File: src/rtl/axi_burst_addr_gen.sv
// Per-beat AXI address sequencer: takes one AW/AR descriptor and walks it
// beat by beat (FIXED/INCR/WRAP), flagging protocol violations per burst.
//
// Ports: clk_i/rst_i (async active-high), req_* descriptor handshake,
//        beat_* per-beat descriptor handshake (addr, lane, idx, last, id, err).

package axi_math_pkg;
  function automatic int idx_width(input int n);
    return (n > 1) ? $clog2(n) : 1;
  endfunction
endpackage

module axi_burst_addr_gen #(
  parameter int ADDR_WIDTH = 32,
  parameter int DATA_WIDTH = 64,
  parameter int LEN_WIDTH  = 8,
  parameter int ID_WIDTH   = 4,
  localparam int STRB_W    = DATA_WIDTH / 8,
  localparam int LANE_W    = axi_math_pkg::idx_width(STRB_W)
) (
  input  logic                  clk_i,
  input  logic                  rst_i,
  input  logic                  req_valid_i,
  output logic                  req_ready_o,
  input  logic [ADDR_WIDTH-1:0] req_addr_i,
  input  logic [LEN_WIDTH-1:0]  req_len_i,
  input  logic [2:0]            req_size_i,
  input  logic [1:0]            req_burst_i,
  input  logic [ID_WIDTH-1:0]   req_id_i,
  output logic                  beat_valid_o,
  input  logic                  beat_ready_i,
  output logic [ADDR_WIDTH-1:0] beat_addr_o,
  output logic [LANE_W-1:0]     beat_lane_o,
  output logic [LEN_WIDTH-1:0]  beat_idx_o,
  output logic                  beat_last_o,
  output logic [ID_WIDTH-1:0]   beat_id_o,
  output logic                  beat_err_o
);

  localparam logic [2:0] MAX_SIZE = 3'($clog2(STRB_W));

  // Wide enough for (len+1)<<7 and for address carry-out.
  localparam int XW =
    ((ADDR_WIDTH > LEN_WIDTH + 8) ? ADDR_WIDTH : LEN_WIDTH + 8) + 1;

  localparam logic [1:0] B_FIXED = 2'd0;
  localparam logic [1:0] B_INCR  = 2'd1;
  localparam logic [1:0] B_WRAP  = 2'd2;
  localparam logic [1:0] B_RSVD  = 2'd3;

  typedef enum logic [0:0] {
    IDLE,
    BURST
  } state_e;

  state_e state_q, state_d;

  logic [ADDR_WIDTH-1:0] addr_q;
  logic [LEN_WIDTH-1:0]  idx_q;
  logic [LEN_WIDTH-1:0]  len_q;
  logic [2:0]            size_q;
  logic [1:0]            mode_q;
  logic [ID_WIDTH-1:0]   id_q;
  logic                  err_q;

  logic accept;
  logic advance;

  // Beat-to-beat address stepping
  logic [XW-1:0]         step;
  logic [XW-1:0]         smask;
  logic [XW-1:0]         wmask;
  logic [XW-1:0]         cur;
  logic [ADDR_WIDTH-1:0] addr_nxt;

  always_comb begin
    step  = XW'(1) << size_q;
    smask = step - XW'(1);
    wmask = ((XW'(len_q) + XW'(1)) << size_q) - XW'(1);
    cur   = XW'(addr_q);
    unique case (mode_q)
      B_FIXED: addr_nxt = addr_q;
      B_WRAP:  addr_nxt = ADDR_WIDTH'((cur & ~wmask) |
                                      ((cur + step) & wmask));
      default: addr_nxt = ADDR_WIDTH'((cur & ~smask) + step);
    endcase
  end

  // Descriptor checks, evaluated on the incoming request
  logic [XW-1:0]         r_step;
  logic [XW-1:0]         r_smask;
  logic [XW-1:0]         r_wlen;
  logic [XW-1:0]         r_cur;
  logic [ADDR_WIDTH-1:0] r_last;
  logic                  wrap_len_ok;
  logic                  wrap_bad;
  logic                  cross_4k;
  logic                  err_d;
  logic [1:0]            mode_d;

  always_comb begin
    r_step  = XW'(1) << req_size_i;
    r_smask = r_step - XW'(1);
    r_wlen  = (XW'(req_len_i) + XW'(1)) << req_size_i;
    r_cur   = XW'(req_addr_i);
    r_last  = ADDR_WIDTH'((r_cur & ~r_smask) + r_wlen - XW'(1));
    wrap_len_ok = (req_len_i == LEN_WIDTH'(1)) |
                  (req_len_i == LEN_WIDTH'(3)) |
                  (req_len_i == LEN_WIDTH'(7)) |
                  (req_len_i == LEN_WIDTH'(15));
    wrap_bad = (req_burst_i == B_WRAP) &
               (!wrap_len_ok | ((r_cur & r_smask) != '0));
    cross_4k = (req_burst_i == B_INCR) &
               ((r_last >> 12) != (req_addr_i >> 12));
    err_d = (req_size_i > MAX_SIZE) |
            (req_burst_i == B_RSVD) |
            wrap_bad | cross_4k;
    // Reserved and malformed WRAP bursts still get a sane INCR walk.
    mode_d = ((req_burst_i == B_RSVD) | wrap_bad) ? B_INCR : req_burst_i;
  end

  always_comb begin
    state_d      = state_q;
    req_ready_o  = 1'b0;
    beat_valid_o = 1'b0;
    beat_last_o  = 1'b0;
    advance      = 1'b0;
    unique case (state_q)
      IDLE: req_ready_o = !rst_i;
      BURST: begin
        beat_valid_o = 1'b1;
        beat_last_o  = (idx_q == len_q);
        if (beat_ready_i & beat_last_o) begin
          req_ready_o = !rst_i;
          state_d     = IDLE;
        end else if (beat_ready_i) begin
          advance = 1'b1;
        end
      end
      default: state_d = IDLE;
    endcase
    accept = req_valid_i & req_ready_o;
    if (accept) state_d = BURST;
  end

  always_ff @(posedge clk_i or posedge rst_i) begin
    if (rst_i) begin
      state_q <= IDLE;
      addr_q  <= '0;
      idx_q   <= '0;
      len_q   <= '0;
      size_q  <= '0;
      mode_q  <= '0;
      id_q    <= '0;
      err_q   <= 1'b0;
    end else begin
      state_q <= state_d;
      if (accept) begin
        addr_q <= req_addr_i;
        idx_q  <= '0;
        len_q  <= req_len_i;
        size_q <= req_size_i;
        mode_q <= mode_d;
        id_q   <= req_id_i;
        err_q  <= err_d;
      end else if (advance) begin
        addr_q <= addr_nxt;
        idx_q  <= idx_q + LEN_WIDTH'(1);
      end
    end
  end

  assign beat_addr_o = addr_q;
  assign beat_lane_o = addr_q[LANE_W-1:0];
  assign beat_idx_o  = idx_q;
  assign beat_id_o   = id_q;
  assign beat_err_o  = err_q;

endmodule

File: config.mk
export PLATFORM = ihp-sg13g2
export DESIGN_NAME = axi_burst_addr_gen
export DESIGN_NICKNAME = d
export VERILOG_FILES = /design/src/rtl/axi_burst_addr_gen.sv
export SDC_FILE = /design/constraint.sdc
export NUM_CORES = 1
export LEC_CHECK = 0
export BUFFER_PORTS_ARGS = -buffer_cell sg13g2_buf_2
export CORE_MARGIN = 20
export CORE_UTILIZATION = 45
export DETAILED_ROUTE_END_ITERATION = 10
export GPL_ROUTABILITY_DRIVEN = 0
export MAX_ROUTING_LAYER = Metal4
export SYNTH_ARGS = -nofsm -noshare
export SYNTH_HDL_FRONTEND = slang
export SYNTH_SLANG_ARGS = --single-unit
File: constraint.sdc
create_clock -name clk_i -period 8.2 [get_ports clk_i]
set_input_delay 2.46 -clock clk_i [delete_from_list [all_inputs] [get_ports clk_i]]
set_output_delay 2.46 -clock clk_i [all_outputs]
set_load 0.01 [all_outputs]
# Yosys cells after proc, flatten, opt, wreduce, memory -nomap -nowiden
# Cells that the tools add are included.
totals:
  inputBits: 53
  register_bits: 59
  elab_cells: 78
  out_inout_bits: 51
op_classes:
  shift: 4
  n_eq_ne: 11
  bitwise_logic: 22
  add_sub_neg: 10
  n_mux: 16
  order_cmp: 1
  n_reduce_logical: 6
ops:
  columns: ["cell", "count"]
  rows:
  - ["32-bit bitwise AND", 4]
  - ["32-bit adder", 3]
  - ["32-bit NOT", 3]
  - ["32-bit by 1-bit subtractor with 32-bit output, second input constant", 3]
  - ["32-bit 2-to-1 mux", 2]
  - ["32-bit one-hot mux with 2 select lines", 1]
  - ["9-bit by 3-bit left shift with 32-bit output", 2]
  - ["32-bit by 33-bit bitwise AND with 33-bit output", 1]
  - ["33-bit nonzero test", 1]
  - ["1-bit by 3-bit left shift with 33-bit output, first input constant", 1]
  - ["33-bit by 1-bit subtractor with 33-bit output, second input constant", 1]
  - ["32-bit bitwise OR", 1]
  - ["1-bit by 3-bit left shift with 32-bit output, first input constant", 1]
  - ["20-bit != test", 1]
  - ["8-bit by 1-bit adder with 9-bit output, second input constant", 2]
  - ["8-bit 2-to-1 mux", 2]
  - ["1-bit 2-to-1 mux", 9]
  - ["8-bit by 1-bit adder with 8-bit output, second input constant", 1]
  - ["8-bit by 1-bit == test with 1-bit output, second input constant", 1]
  - ["8-bit by 2-bit == test with 1-bit output, second input constant", 1]
  - ["8-bit by 3-bit == test with 1-bit output, second input constant", 1]
  - ["8-bit by 4-bit == test with 1-bit output, second input constant", 1]
  - ["8-bit == test", 1]
  - ["1-bit bitwise OR", 8]
  - ["other kinds (12)", 18]

# Depth between registers and ports, before layout
# Gate-level depths: netlist of the first run.
logic_depth:
  depth_word: 9
  mapped_depth: 14
  depth_no_buf: 10

# Worst setup path after synthesis of the first run
# Ideal clock, no wire load.
synth_path:
  kind: "input to output"
  from: "input rst_i"
  to: "output req_ready_o"
  t_required_ns: 5.740
  n_path_buf: 0
  cell_stages: 2
  setup_slack_ns: 2.132
  t_arrival_ns: 3.608
  path_cell_list: "inv_1 and2_1"
synth_between:
  elab_chain_len: 3
synth_rtl:
  columns: ["element", "line_no", "text"]
  rows:
  - ["start, declared", "22", "input logic rst_i,"]
  - ["1-bit logical NOT (no source line) (*)", null, null]
  - ["1-bit 2-to-1 mux", "133", "if (beat_ready_i & beat_last_o) begin"]
  - ["1-bit one-hot mux with 2 select lines (*)", "128", "unique case (state_q)"]
  - ["end, declared", "24", "output logic req_ready_o,"]
# Every way passes the cells marked *; elsewhere a longest branch is shown, timed or not.

# Worst setup path after layout of the first run
layout_path:
  from: "input beat_ready_i"
  to: "output req_ready_o"
layout_between:
  elab_chain_len: 3
layout_rtl:
  columns: ["element", "line_no", "text"]
  rows:
  - ["start, declared", "31", "input logic beat_ready_i,"]
  - ["1-bit bitwise AND", "133", null]
  - ["1-bit 2-to-1 mux", "133", null]
  - ["1-bit one-hot mux with 2 select lines", "128", null]
# No other way between the ends.

==> results of run 1 <==
==> layout make-up <==
class | instances | area (um^2)
clock buffers | 17 | 749.3
clock inverters | 5 | 27.22
fillers | 1537 | 11730
inverters | 36 | 197.8
multi-input cells | 733 | 7457
flip-flops and latches | 59 | 2890
repair buffers | 201 | 1646
==> where the power goes <==
group	internal [mW]	total (mW)	switching, mW
Clock	0.293	0.401	0.108
Sequential	0.559	0.660	0.101
Combinational	0.316	0.766	0.450
==> worst paths after layout <==
kind	from	end	slack, ns	cells after the start
min in group asynchronous	rst_i	beat_addr_o[30]	2.71	3
max in group asynchronous	rst_i	beat_addr_o[13]	4.94	5
min	mode_q[0]	mode_q[0]	0.30	2
min reg2reg	mode_q[0]	mode_q[0]	0.30	2
max reg2reg	size_q[0]	beat_addr_o[10]	5.49	13
max	beat_ready_i	req_ready_o	2.85	5
==> placed cells by master (no fill, tap or decap), drive strengths merged <==
master / count
nand2: 78
mux2: 24
and2: 24
nor2: 73
nand2b: 20
mux4: 1
or2: 8
nand3: 52
nor2b: 17
o21ai: 111
buf: 218
inv: 41
and4: 8
nor3: 30
or4: 6
a221oi: 23
dfrbpq: 59
xor2: 13
a22oi: 36
nor4: 15
a21oi: 63
nand4: 38
and3: 20
nand3b: 11
xnor2: 17
or3: 18
a21o: 27
==> sequential cells by signal (all words and copies together) (netlist names) <==
register,flops
beat_id_o,4
mode_q,2
beat_err_o,1
size_q,3
state_q,1
beat_addr_o,32
beat_idx_o,8
len_q,8
==> layer usage <==
metal / share of wire / up-vias
Metal1: - / 3614
Metal2: 0.53 / 3123
Metal3: 0.43 / 196
Metal4: 0.041 / 0
Metal5: 0 / -
==> worst reg2reg max path, delay by kind of cell (launching register included) <==
| kind | cells | stage delay [ns] |
|---|---|---|
| AOI/OAI and AO/OA | 4 | 0.61 |
| and+or+nand+nor | 4 | 0.83 |
| muxes | 1 | 0.18 |
| buffers and inverters | 4 | 0.70 |
| DFF | 1 | 0.27 |
==> through the flow <==
stage	total power, mW	util	worst slack [ns]	instances	hold WS [ns]
2_1_floorplan	1.213	-	2.132	940	0.2800
3_3_place_gp	1.419	0.4936	2.863	1029	0.3017
3_5_place_dp	1.424	0.4936	2.852	1029	0.2975
4_1_cts	1.831	0.5251	2.848	1051	0.3047
5_1_grt	1.950	0.5251	2.811	1051	0.3292
6_report	1.828	0.5251	2.853	1051	0.3038
==> logic make-up (layout without fill, tap and decap cells) <==
logic type / after synthesis / after routing / synth area share
simple gates: 418 / 418 / 0.3406
buf+inv: 148 / 259 / 0.09664
mux: 25 / 25 / 0.04135
compound gates: 260 / 260 / 0.2310
flops: 59 / 59 / 0.2524
xor+xnor: 30 / 30 / 0.03802
==> flow_summary_export.csv, run 1 <==
group,metric,value,unit
cts,ctsHoldBuffers,0,
global_route,grtUsagemetal3,0.1403,
cells_and_area,nets,1101,
worst_setup_path,max_stage_delay,0.14,ns
floorplan,nWellTaps,0,
power_and_ir_drop,p_leak,782.0,nW
place,placed_area,12190,um^2
timing,setup-tns-final,0,ns
timing,setup_viol_count_final,0,
drt,wl,27.60,mm
synth,synth_warnings,1,
worst_setup_path,crit_chain,"buf_2 > inv_1 > o21ai_1 > and2_1 > buf_2",
drt,metal3_wirelength,11.76,mm
cts,path_clk_slew,0.03,ns
timing,post-route-period-util,0.6521,
synth,ys.flop_type,"dfrbpq_1",
global_route,grt-ovfl-total,0,
worst_setup_path,cpMostUsedCell,"buf_2",
timing,fmax,0.1870,GHz
timing,drv_fanout,1,
cells_and_area,n_antenna_cell,0,
synth,synthCells,940,
timing,slew_headroom,0.8190,
drt,wl_metal4,1.119,mm
timing,skew,0.007535,ns
synth,syn-mean-instance-area,12.19,um^2
synth,yosys.area.top_type,"dfrbpq_1",
global_route,grt_max_degree,17,
cts,postCtsSetupBuffers,0,
synth,ys_top_cells_by_count,"o21ai_1, buf_1, nand2_1",
place,numPortBuffers,103,
power_and_ir_drop,powerDensity,141.0,nW/um^2
synth,netlist.area_leader.share,0.2524,
drt,postRouteAntennaNets,0,
synth,synth.most_common_cell,"o21ai_1",
drt,wl_metal2,14.73,mm
cts,ctsResizeCount,0,
synth,seq_area_frac_synth,0.2524,
timing,final_hold_viol_count,0,
cts,cts_buffer_depth,2,
flow_run,maxCapViolCount,0,
drt,viasPerCell,6.597,
floorplan,die_x,199.5,um
drt,first_iter_violations,434,
drt,first_pass_iters,5,
worst_setup_path,cp-end-kind,"primary output",
floorplan,core.rowCount,41,
cts,h-tree-depth,4,
synth,synth_area_leaders,"dfrbpq_1, o21ai_1, buf_1, a21oi_1, nand2_1",
worst_setup_path,cp.required,5.74,ns
cts,cts_buffers,17,
cts,clk_latency,0.29,ns
cells_and_area,drive_gt1_frac,0.1208,
synth,synth_seq_cells,59,
timing,rsz0062_at_grt,"false",
cts,clock-sinks,59,
synth,synth_nets,993,
worst_setup_path,cp_num_buf_inv,3,
run_status,violations,"fanout limit",
worst_setup_path,crit_type,"in2out",
cts,cts-root-buf,"buf_8",
floorplan,start_util,0.4638,
floorplan,top_level_ports,104,
worst_setup_path,crit_fanout,3,
global_route,grt_util_metal4,0.001123,
global_route,grt_pass1_vias,6884,
global_route,antenna_found_initial,0,
power_and_ir_drop,ir_drop,6312,uV
place,hpwl,22.67,mm
worst_setup_path,path_delay_family,"buffers and inverters",
cts,cts_tree,"built",
drt,avgRoutedWirePerCell,26.26,um
timing,tightest_slew,0.4539,ns
timing,slew_violations,0,
global_route,grt_pass1_wl,43.50,mm
cells_and_area,syn_to_final_growth,13.21,%
global_route,grtUsagemetal2,0.2387,
floorplan,core-area,24700,um^2
drt,num_vias,6933,
worst_hold_path,hold_path.class,"reg2reg",
floorplan,die_area,39820,um^2
worst_setup_path,crit_path_top_delay_cell,"and2_1",
timing,period_minus_slack,5.347,ns
synth,ys_types,34,
global_route,grtUsageTotal,0.1279,
run_status,status,"finished, violations left",
global_route,busiest_layer,"Metal2",
floorplan,fp.dieH,199.5,um
drt,drc,0,
worst_setup_path,cp.arrival,2.89,ns
worst_setup_path,cp-start-kind,"input pin",
synth,synth_area,11450,um^2
cells_and_area,fin_area,12970,um^2
Note: power is estimated with default switching activity, not from simulation.
==> run 2, diff against run 1 <==
--- a/config.mk
+++ b/config.mk
@@ -11,6 +11,7 @@
 export DETAILED_ROUTE_END_ITERATION = 10
 export GPL_ROUTABILITY_DRIVEN = 0
 export MAX_ROUTING_LAYER = Metal4
+export PLACE_DENSITY = 0.67
 export SYNTH_ARGS = -nofsm -noshare
 export SYNTH_HDL_FRONTEND = slang
 export SYNTH_SLANG_ARGS = --single-unit
==> constraint.sdc (replaced) <==
create_clock -name clk_i -period 4.6 [get_ports clk_i]
set_input_delay 1.38 -clock clk_i [delete_from_list [all_inputs] [get_ports clk_i]]
set_output_delay 1.38 -clock clk_i [all_outputs]
set_load 0.01 [all_outputs]
==> flow_summary_export.csv, run 2 (synthesized netlist as in run 1, its figures left out) <==
group,metric,value,unit
timing,tightest_slew,0.4748,ns
cells_and_area,final_common_cell,"o21ai_1",
global_route,antenna_found_initial,0,
drt,wl,28.33,mm
floorplan,top_level_ports,104,
floorplan,nWellTaps,0,
worst_setup_path,cp.depth,4,
worst_hold_path,hold_path.class,"reg2reg",
power_and_ir_drop,power_switching,1.198,mW
global_route,grt_pass1_vias,6891,
cells_and_area,layout_common_cells,"o21ai_1, buf_2, buf_1",
worst_setup_path,crit_path_top_delay_cell,"inv_1",
worst_setup_path,cp-end-kind,"primary output",
timing,period_minus_slack,3.265,ns
cts,clock-sinks,59,
floorplan,die_area,39820,um^2
flow_run,maxCapViolCount,0,
cts,cts_buffers,17,
floorplan,start_util,0.4638,
timing,setup-tns-final,0,ns
floorplan,die_x,199.5,um
timing,setup_viol_count_final,0,
power_and_ir_drop,clock_power_share,0.219,
power_and_ir_drop,switching_share,0.3650,
global_route,grt_max_degree,17,
floorplan,fp.dieH,199.5,um
run_status,status,"finished, violations left",
worst_setup_path,cp.arrival,1.88,ns
cts,clk_latency,0.30,ns
cells_and_area,fin_area,12960,um^2
worst_setup_path,cp_num_buf_inv,3,
global_route,grt-ovfl-total,0,
power_and_ir_drop,ir_drop,13150,uV
drt,first_iter_violations,378,
cts,cts_tree,"built",
drt,drc,0,
power_and_ir_drop,p_seq_frac,0.357,
worst_setup_path,rr_worst_depth,12,
worst_setup_path,r2r_start,"size_q[0]",
power_and_ir_drop,comb_power_share,0.424,
worst_setup_path,cpMostUsedCell,"buf_2",
worst_setup_path,cp.required,3.22,ns
timing,skew,0.008959,ns
worst_setup_path,path_delay_family,"buffers and inverters",
timing,drv_fanout,1,
global_route,grt_pass1_wl,44.11,mm
cells_and_area,nets,1100,
cells_and_area,largest_reg_flops,32,
cts,cts_buffer_depth,2,
timing,final_hold_viol_count,0,
timing,fmax,0.3063,GHz
drt,first_pass_iters,4,
cells_and_area,syn_to_final_growth,13.15,%
cts,ctsResizeCount,0,
run_status,violations,"fanout limit",
global_route,grtUsageTotal,0.1305,
worst_setup_path,crit_end,"req_ready_o",
worst_setup_path,crit_fanout,7,
cts,cts-root-buf,"buf_8",
floorplan,core-area,24700,um^2
worst_setup_path,cp-start-kind,"input pin",
drt,viasPerCell,6.747,
cts,h-tree-depth,4,
drt,postRouteAntennaNets,0,
cells_and_area,n_antenna_cell,0,
place,placed_area,12180,um^2
power_and_ir_drop,internal_power,2.084,mW
cts,path_clk_slew,0.03,ns
worst_setup_path,crit_chain,"buf_2 > inv_1 > and2_1 > buf_2",
cells_and_area,drive_gt1_frac,0.1210,
floorplan,core.rowCount,41,
power_and_ir_drop,powerDensity,253.3,nW/um^2
worst_setup_path,r2r_setup_slack,1.93,ns
timing,slew_headroom,0.8107,
cells_and_area,num-fill-cells,1522,
timing,rsz0062_at_grt,"false",
worst_setup_path,crit_type,"in2out",
worst_setup_path,cp-startpoint,"rst_i",
worst_setup_path,max_stage_delay,0.18,ns
timing,slew_violations,0,
drt,avgRoutedWirePerCell,26.98,um
timing,post-route-period-util,0.7098,
cts,postCtsSetupBuffers,0,
cts,ctsHoldBuffers,0,
drt,num_vias,7084,
worst_setup_path,timing.rr.end,"beat_addr_o[17]",
power_and_ir_drop,p_leak,789.8,nW
place,numPortBuffers,103,
place,hpwl,22.82,mm
## run 2: power by group through the flow
stage | Combinational, mW | Sequential (mW) | Clock (mW)
detailed placement | 1.37 | 1.18 | 0
global placement | 1.35 | 1.17 | 0
CTS | 1.38 | 1.17 | 0.726
finish | 1.39 | 1.17 | 0.720
floorplan | 1.03 | 1.13 | 0
global route | 1.53 | 1.20 | 0.746
## run 2: layer usage
layer	global-route usage	routed length, um
Metal2	0.2399	14980
Metal3	0.1425	11980
Metal4	0.005726	1369
Metal5	-	0
## run 2: final cells by class
class,instances,area (um^2),share of cell area
multi-input cells,733,7457,0.5754
flip-flops and latches,59,2890,0.2230
repair buffers,200,1638,0.1264
clock buffers,17,749.3,0.05782
inverters,36,197.8,0.01526
clock inverters,5,27.22,0.002100
## run 2: worst min-delay path by stage
stage	startpoint	endpoint	depth (start not counted)
floorplan	mode_q[0]	mode_q[0]	2
global placement	mode_q[0]	mode_q[0]	2
detailed placement	beat_id_o[2]	beat_id_o[2]	1
CTS	beat_id_o[2]	beat_id_o[2]	1
global route	beat_id_o[2]	beat_id_o[2]	1
finish	beat_id_o[2]	beat_id_o[2]	1
## run 2: per-stage QoR
| step | power, mW | worst slack [ns] | utilization | hold WS (ns) | std cells |
|---|---|---|---|---|---|
| CTS | 3.277 | 1.288 | 0.5248 | 0.3177 | 1050 |
| detailed placement | 2.547 | 1.164 | 0.4933 | 0.3113 | 1028 |
| finish | 3.282 | 1.335 | 0.5248 | 0.3135 | 1050 |
| floorplan | 2.162 | 0.6916 | - | 0.2800 | 940 |
| global placement | 2.527 | 1.233 | 0.4933 | 0.2968 | 1028 |
| global route | 3.478 | 1.244 | 0.5248 | 0.3263 | 1050 |
==> run 3, diff against run 2 <==
--- a/config.mk
+++ b/config.mk
@@ -11,7 +11,6 @@
 export DETAILED_ROUTE_END_ITERATION = 10
 export GPL_ROUTABILITY_DRIVEN = 0
 export MAX_ROUTING_LAYER = Metal4
-export PLACE_DENSITY = 0.67
 export SYNTH_ARGS = -nofsm -noshare
 export SYNTH_HDL_FRONTEND = slang
 export SYNTH_SLANG_ARGS = --single-unit
==> constraint.sdc (replaced) <==
create_clock -name clk_i -period 3.4 [get_ports clk_i]
set_input_delay 1.02 -clock clk_i [delete_from_list [all_inputs] [get_ports clk_i]]
set_output_delay 1.02 -clock clk_i [all_outputs]
set_load 0.01 [all_outputs]
==> flow_summary_export.csv, run 3 (synthesized netlist as in run 1, its figures left out) <==
group,metric,value,unit
cts,clk_latency,0.29,ns
timing,skew,0.008895,ns
flow_run,maxCapViolCount,0,
worst_setup_path,rr_worst_depth,11,
drt,drc,0,
power_and_ir_drop,internal_power,2.816,mW
worst_setup_path,crit_type,"in2reg",
floorplan,nWellTaps,0,
cts,clock-sinks,59,
cells_and_area,syn_to_final_growth,13.27,%
drt,num_vias,7083,
place,dp.cells,1030,
timing,post-route-period-util,0.8181,
run_status,violations,"fanout limit",
floorplan,top_level_ports,104,
timing,tightest_slew,0.5254,ns
place,hpwl,22.60,mm
worst_hold_path,hold_path.class,"reg2reg",
timing,fmax,0.3595,GHz
cts,cts_buffer_depth,2,
cells_and_area,nets,1102,
cells_and_area,fin_util,0.5253,
global_route,antenna_found_initial,0,
timing,setup_viol_count_final,0,
power_and_ir_drop,p_leak,784.4,nW
cts,ctsHoldBuffers,0,
drt,first_pass_iters,5,
drt,postRouteAntennaNets,0,
worst_setup_path,cp-start-kind,"input pin",
cts,ctsResizeCount,0,
timing,rsz0062_at_grt,"false",
floorplan,die_area,39820,um^2
floorplan,core-area,24700,um^2
worst_setup_path,cp-end-kind,"register",
run_status,status,"finished, violations left",
power_and_ir_drop,switching_share,0.3629,
worst_hold_path,hold_end,"beat_id_o[0]",
power_and_ir_drop,ir_drop,10690,uV
worst_hold_path,hp-start,"beat_id_o[0]",
cts,cts_buffers,17,
cts,cts_tree,"built",
floorplan,core.rowCount,41,
timing,final_hold_viol_count,0,
drt,avgRoutedWirePerCell,26.71,um
worst_setup_path,r2r_start,"size_q[0]",
worst_hold_path,whs_path_depth,1,
worst_setup_path,crit_path_top_delay_cell,"a221oi_1",
worst_setup_path,crit_chain,"buf_2 > buf_1 > and4_1 > buf_1 > a221oi_1 > nor3_1 > mux4_1 > nor4_1 > nor3_1 > nor4_1 > nand4_1 > a22oi_1 > o21ai_1",
global_route,grt_max_degree,17,
power_and_ir_drop,comb_power_share,0.420,
drt,wl,28.10,mm
timing,period_minus_slack,2.782,ns
cells_and_area,n_antenna_cell,0,
worst_setup_path,cp.required,3.57,ns
timing,slew_headroom,0.7905,
drt,first_iter_violations,464,
global_route,grt_pass1_vias,6824,
power_and_ir_drop,clock_power_share,0.219,
cts,postCtsSetupBuffers,0,
global_route,grt_pass1_wl,43.33,mm
power_and_ir_drop,p_seq_frac,0.361,
timing,setup-tns-final,0,ns
power_and_ir_drop,power_switching,1.605,mW
cells_and_area,layout_common_cells,"o21ai_1, buf_2, buf_1",
cts,path_clk_slew,0.03,ns
cts,cts-root-buf,"buf_8",
timing,drv_fanout,1,
floorplan,fp.dieH,199.5,um
cells_and_area,fin_cells,1052,
worst_setup_path,r2r_setup_slack,0.73,ns
worst_setup_path,crit_fanout,7,
cells_and_area,final_common_cell,"o21ai_1",
power_and_ir_drop,power.total,4.422,mW
cells_and_area,largest_reg_flops,32,
floorplan,die_x,199.5,um
worst_setup_path,timing.rr.end,"beat_addr_o[28]",
place,numPortBuffers,103,
worst_setup_path,cp.arrival,2.96,ns
floorplan,start_util,0.4638,
drt,viasPerCell,6.733,
global_route,grt-ovfl-total,0,
global_route,grtUsageTotal,0.1281,
worst_setup_path,max_stage_delay,0.32,ns
power_and_ir_drop,powerDensity,340.8,nW/um^2
cells_and_area,drive_gt1_frac,0.1207,
timing,slew_violations,0,
cts,h-tree-depth,4,
place,pre_cts_slack,0.3563,ns
timing,fin_ws,0.6184,ns
[run 3: critical path: cells and delay by family]
kind	cells	cell delay, ns
and+or+nand+nor	6	0.85
AOI/OAI and AO/OA	3	0.51
muxes	1	0.27
buffers and inverters	3	0.33
[run 3: how the worst max path moves through the flow]
stage                     cells after the start     startpoint           to  slack [ns]
after floorplan                               2          rst_i  req_ready_o        0.21
after global placement                       13   req_len_i[1]   beat_err_o        0.43
after detailed placement                     13   req_len_i[1]   beat_err_o        0.36
after CTS                                    13   req_len_i[1]   beat_err_o        0.67
after global routing                         12  req_size_i[0]   beat_err_o        0.48
final                                        13   req_len_i[1]   beat_err_o        0.62
[run 3: power groups by stage]
| stage | logic, mW | registers [mW] | clock network (mW) |
|---|---|---|---|
| 2_1_floorplan | 1.40 | 1.53 | 0 |
| 3_3_place_gp | 1.82 | 1.60 | 0 |
| 3_5_place_dp | 1.83 | 1.60 | 0 |
| 4_1_cts | 1.85 | 1.60 | 0.977 |
| 5_1_grt | 2.06 | 1.63 | 1.01 |
| 6_report | 1.86 | 1.60 | 0.969 |
[run 3: cell type report]
type / count / area, um^2
clock buffers: 17 / 749.3
clock inverters: 5 / 27.22
fillers: 1531 / 11720
inverters: 36 / 197.8
multi-input cells: 733 / 7457
flip-flops and latches: 59 / 2890
repair buffers: 202 / 1653
[run 3: per-stage QoR]
step | hold WS [ns] | area (um^2)
after floorplan | 0.2800 | 11450
after global placement | 0.3029 | 12200
after detailed placement | 0.3077 | 12200
after CTS | 0.3144 | 12970
after global routing | 0.3304 | 12970
final | 0.3172 | 12970
[run 3: metal layers]
metal	vias up	GRT usage	routed length (um)
Metal2	3290	0.2405	15200
Metal5	-	-	0
Metal4	0	0.002133	955
Metal3	176	0.1386	11940
Metal1	3617	-	-
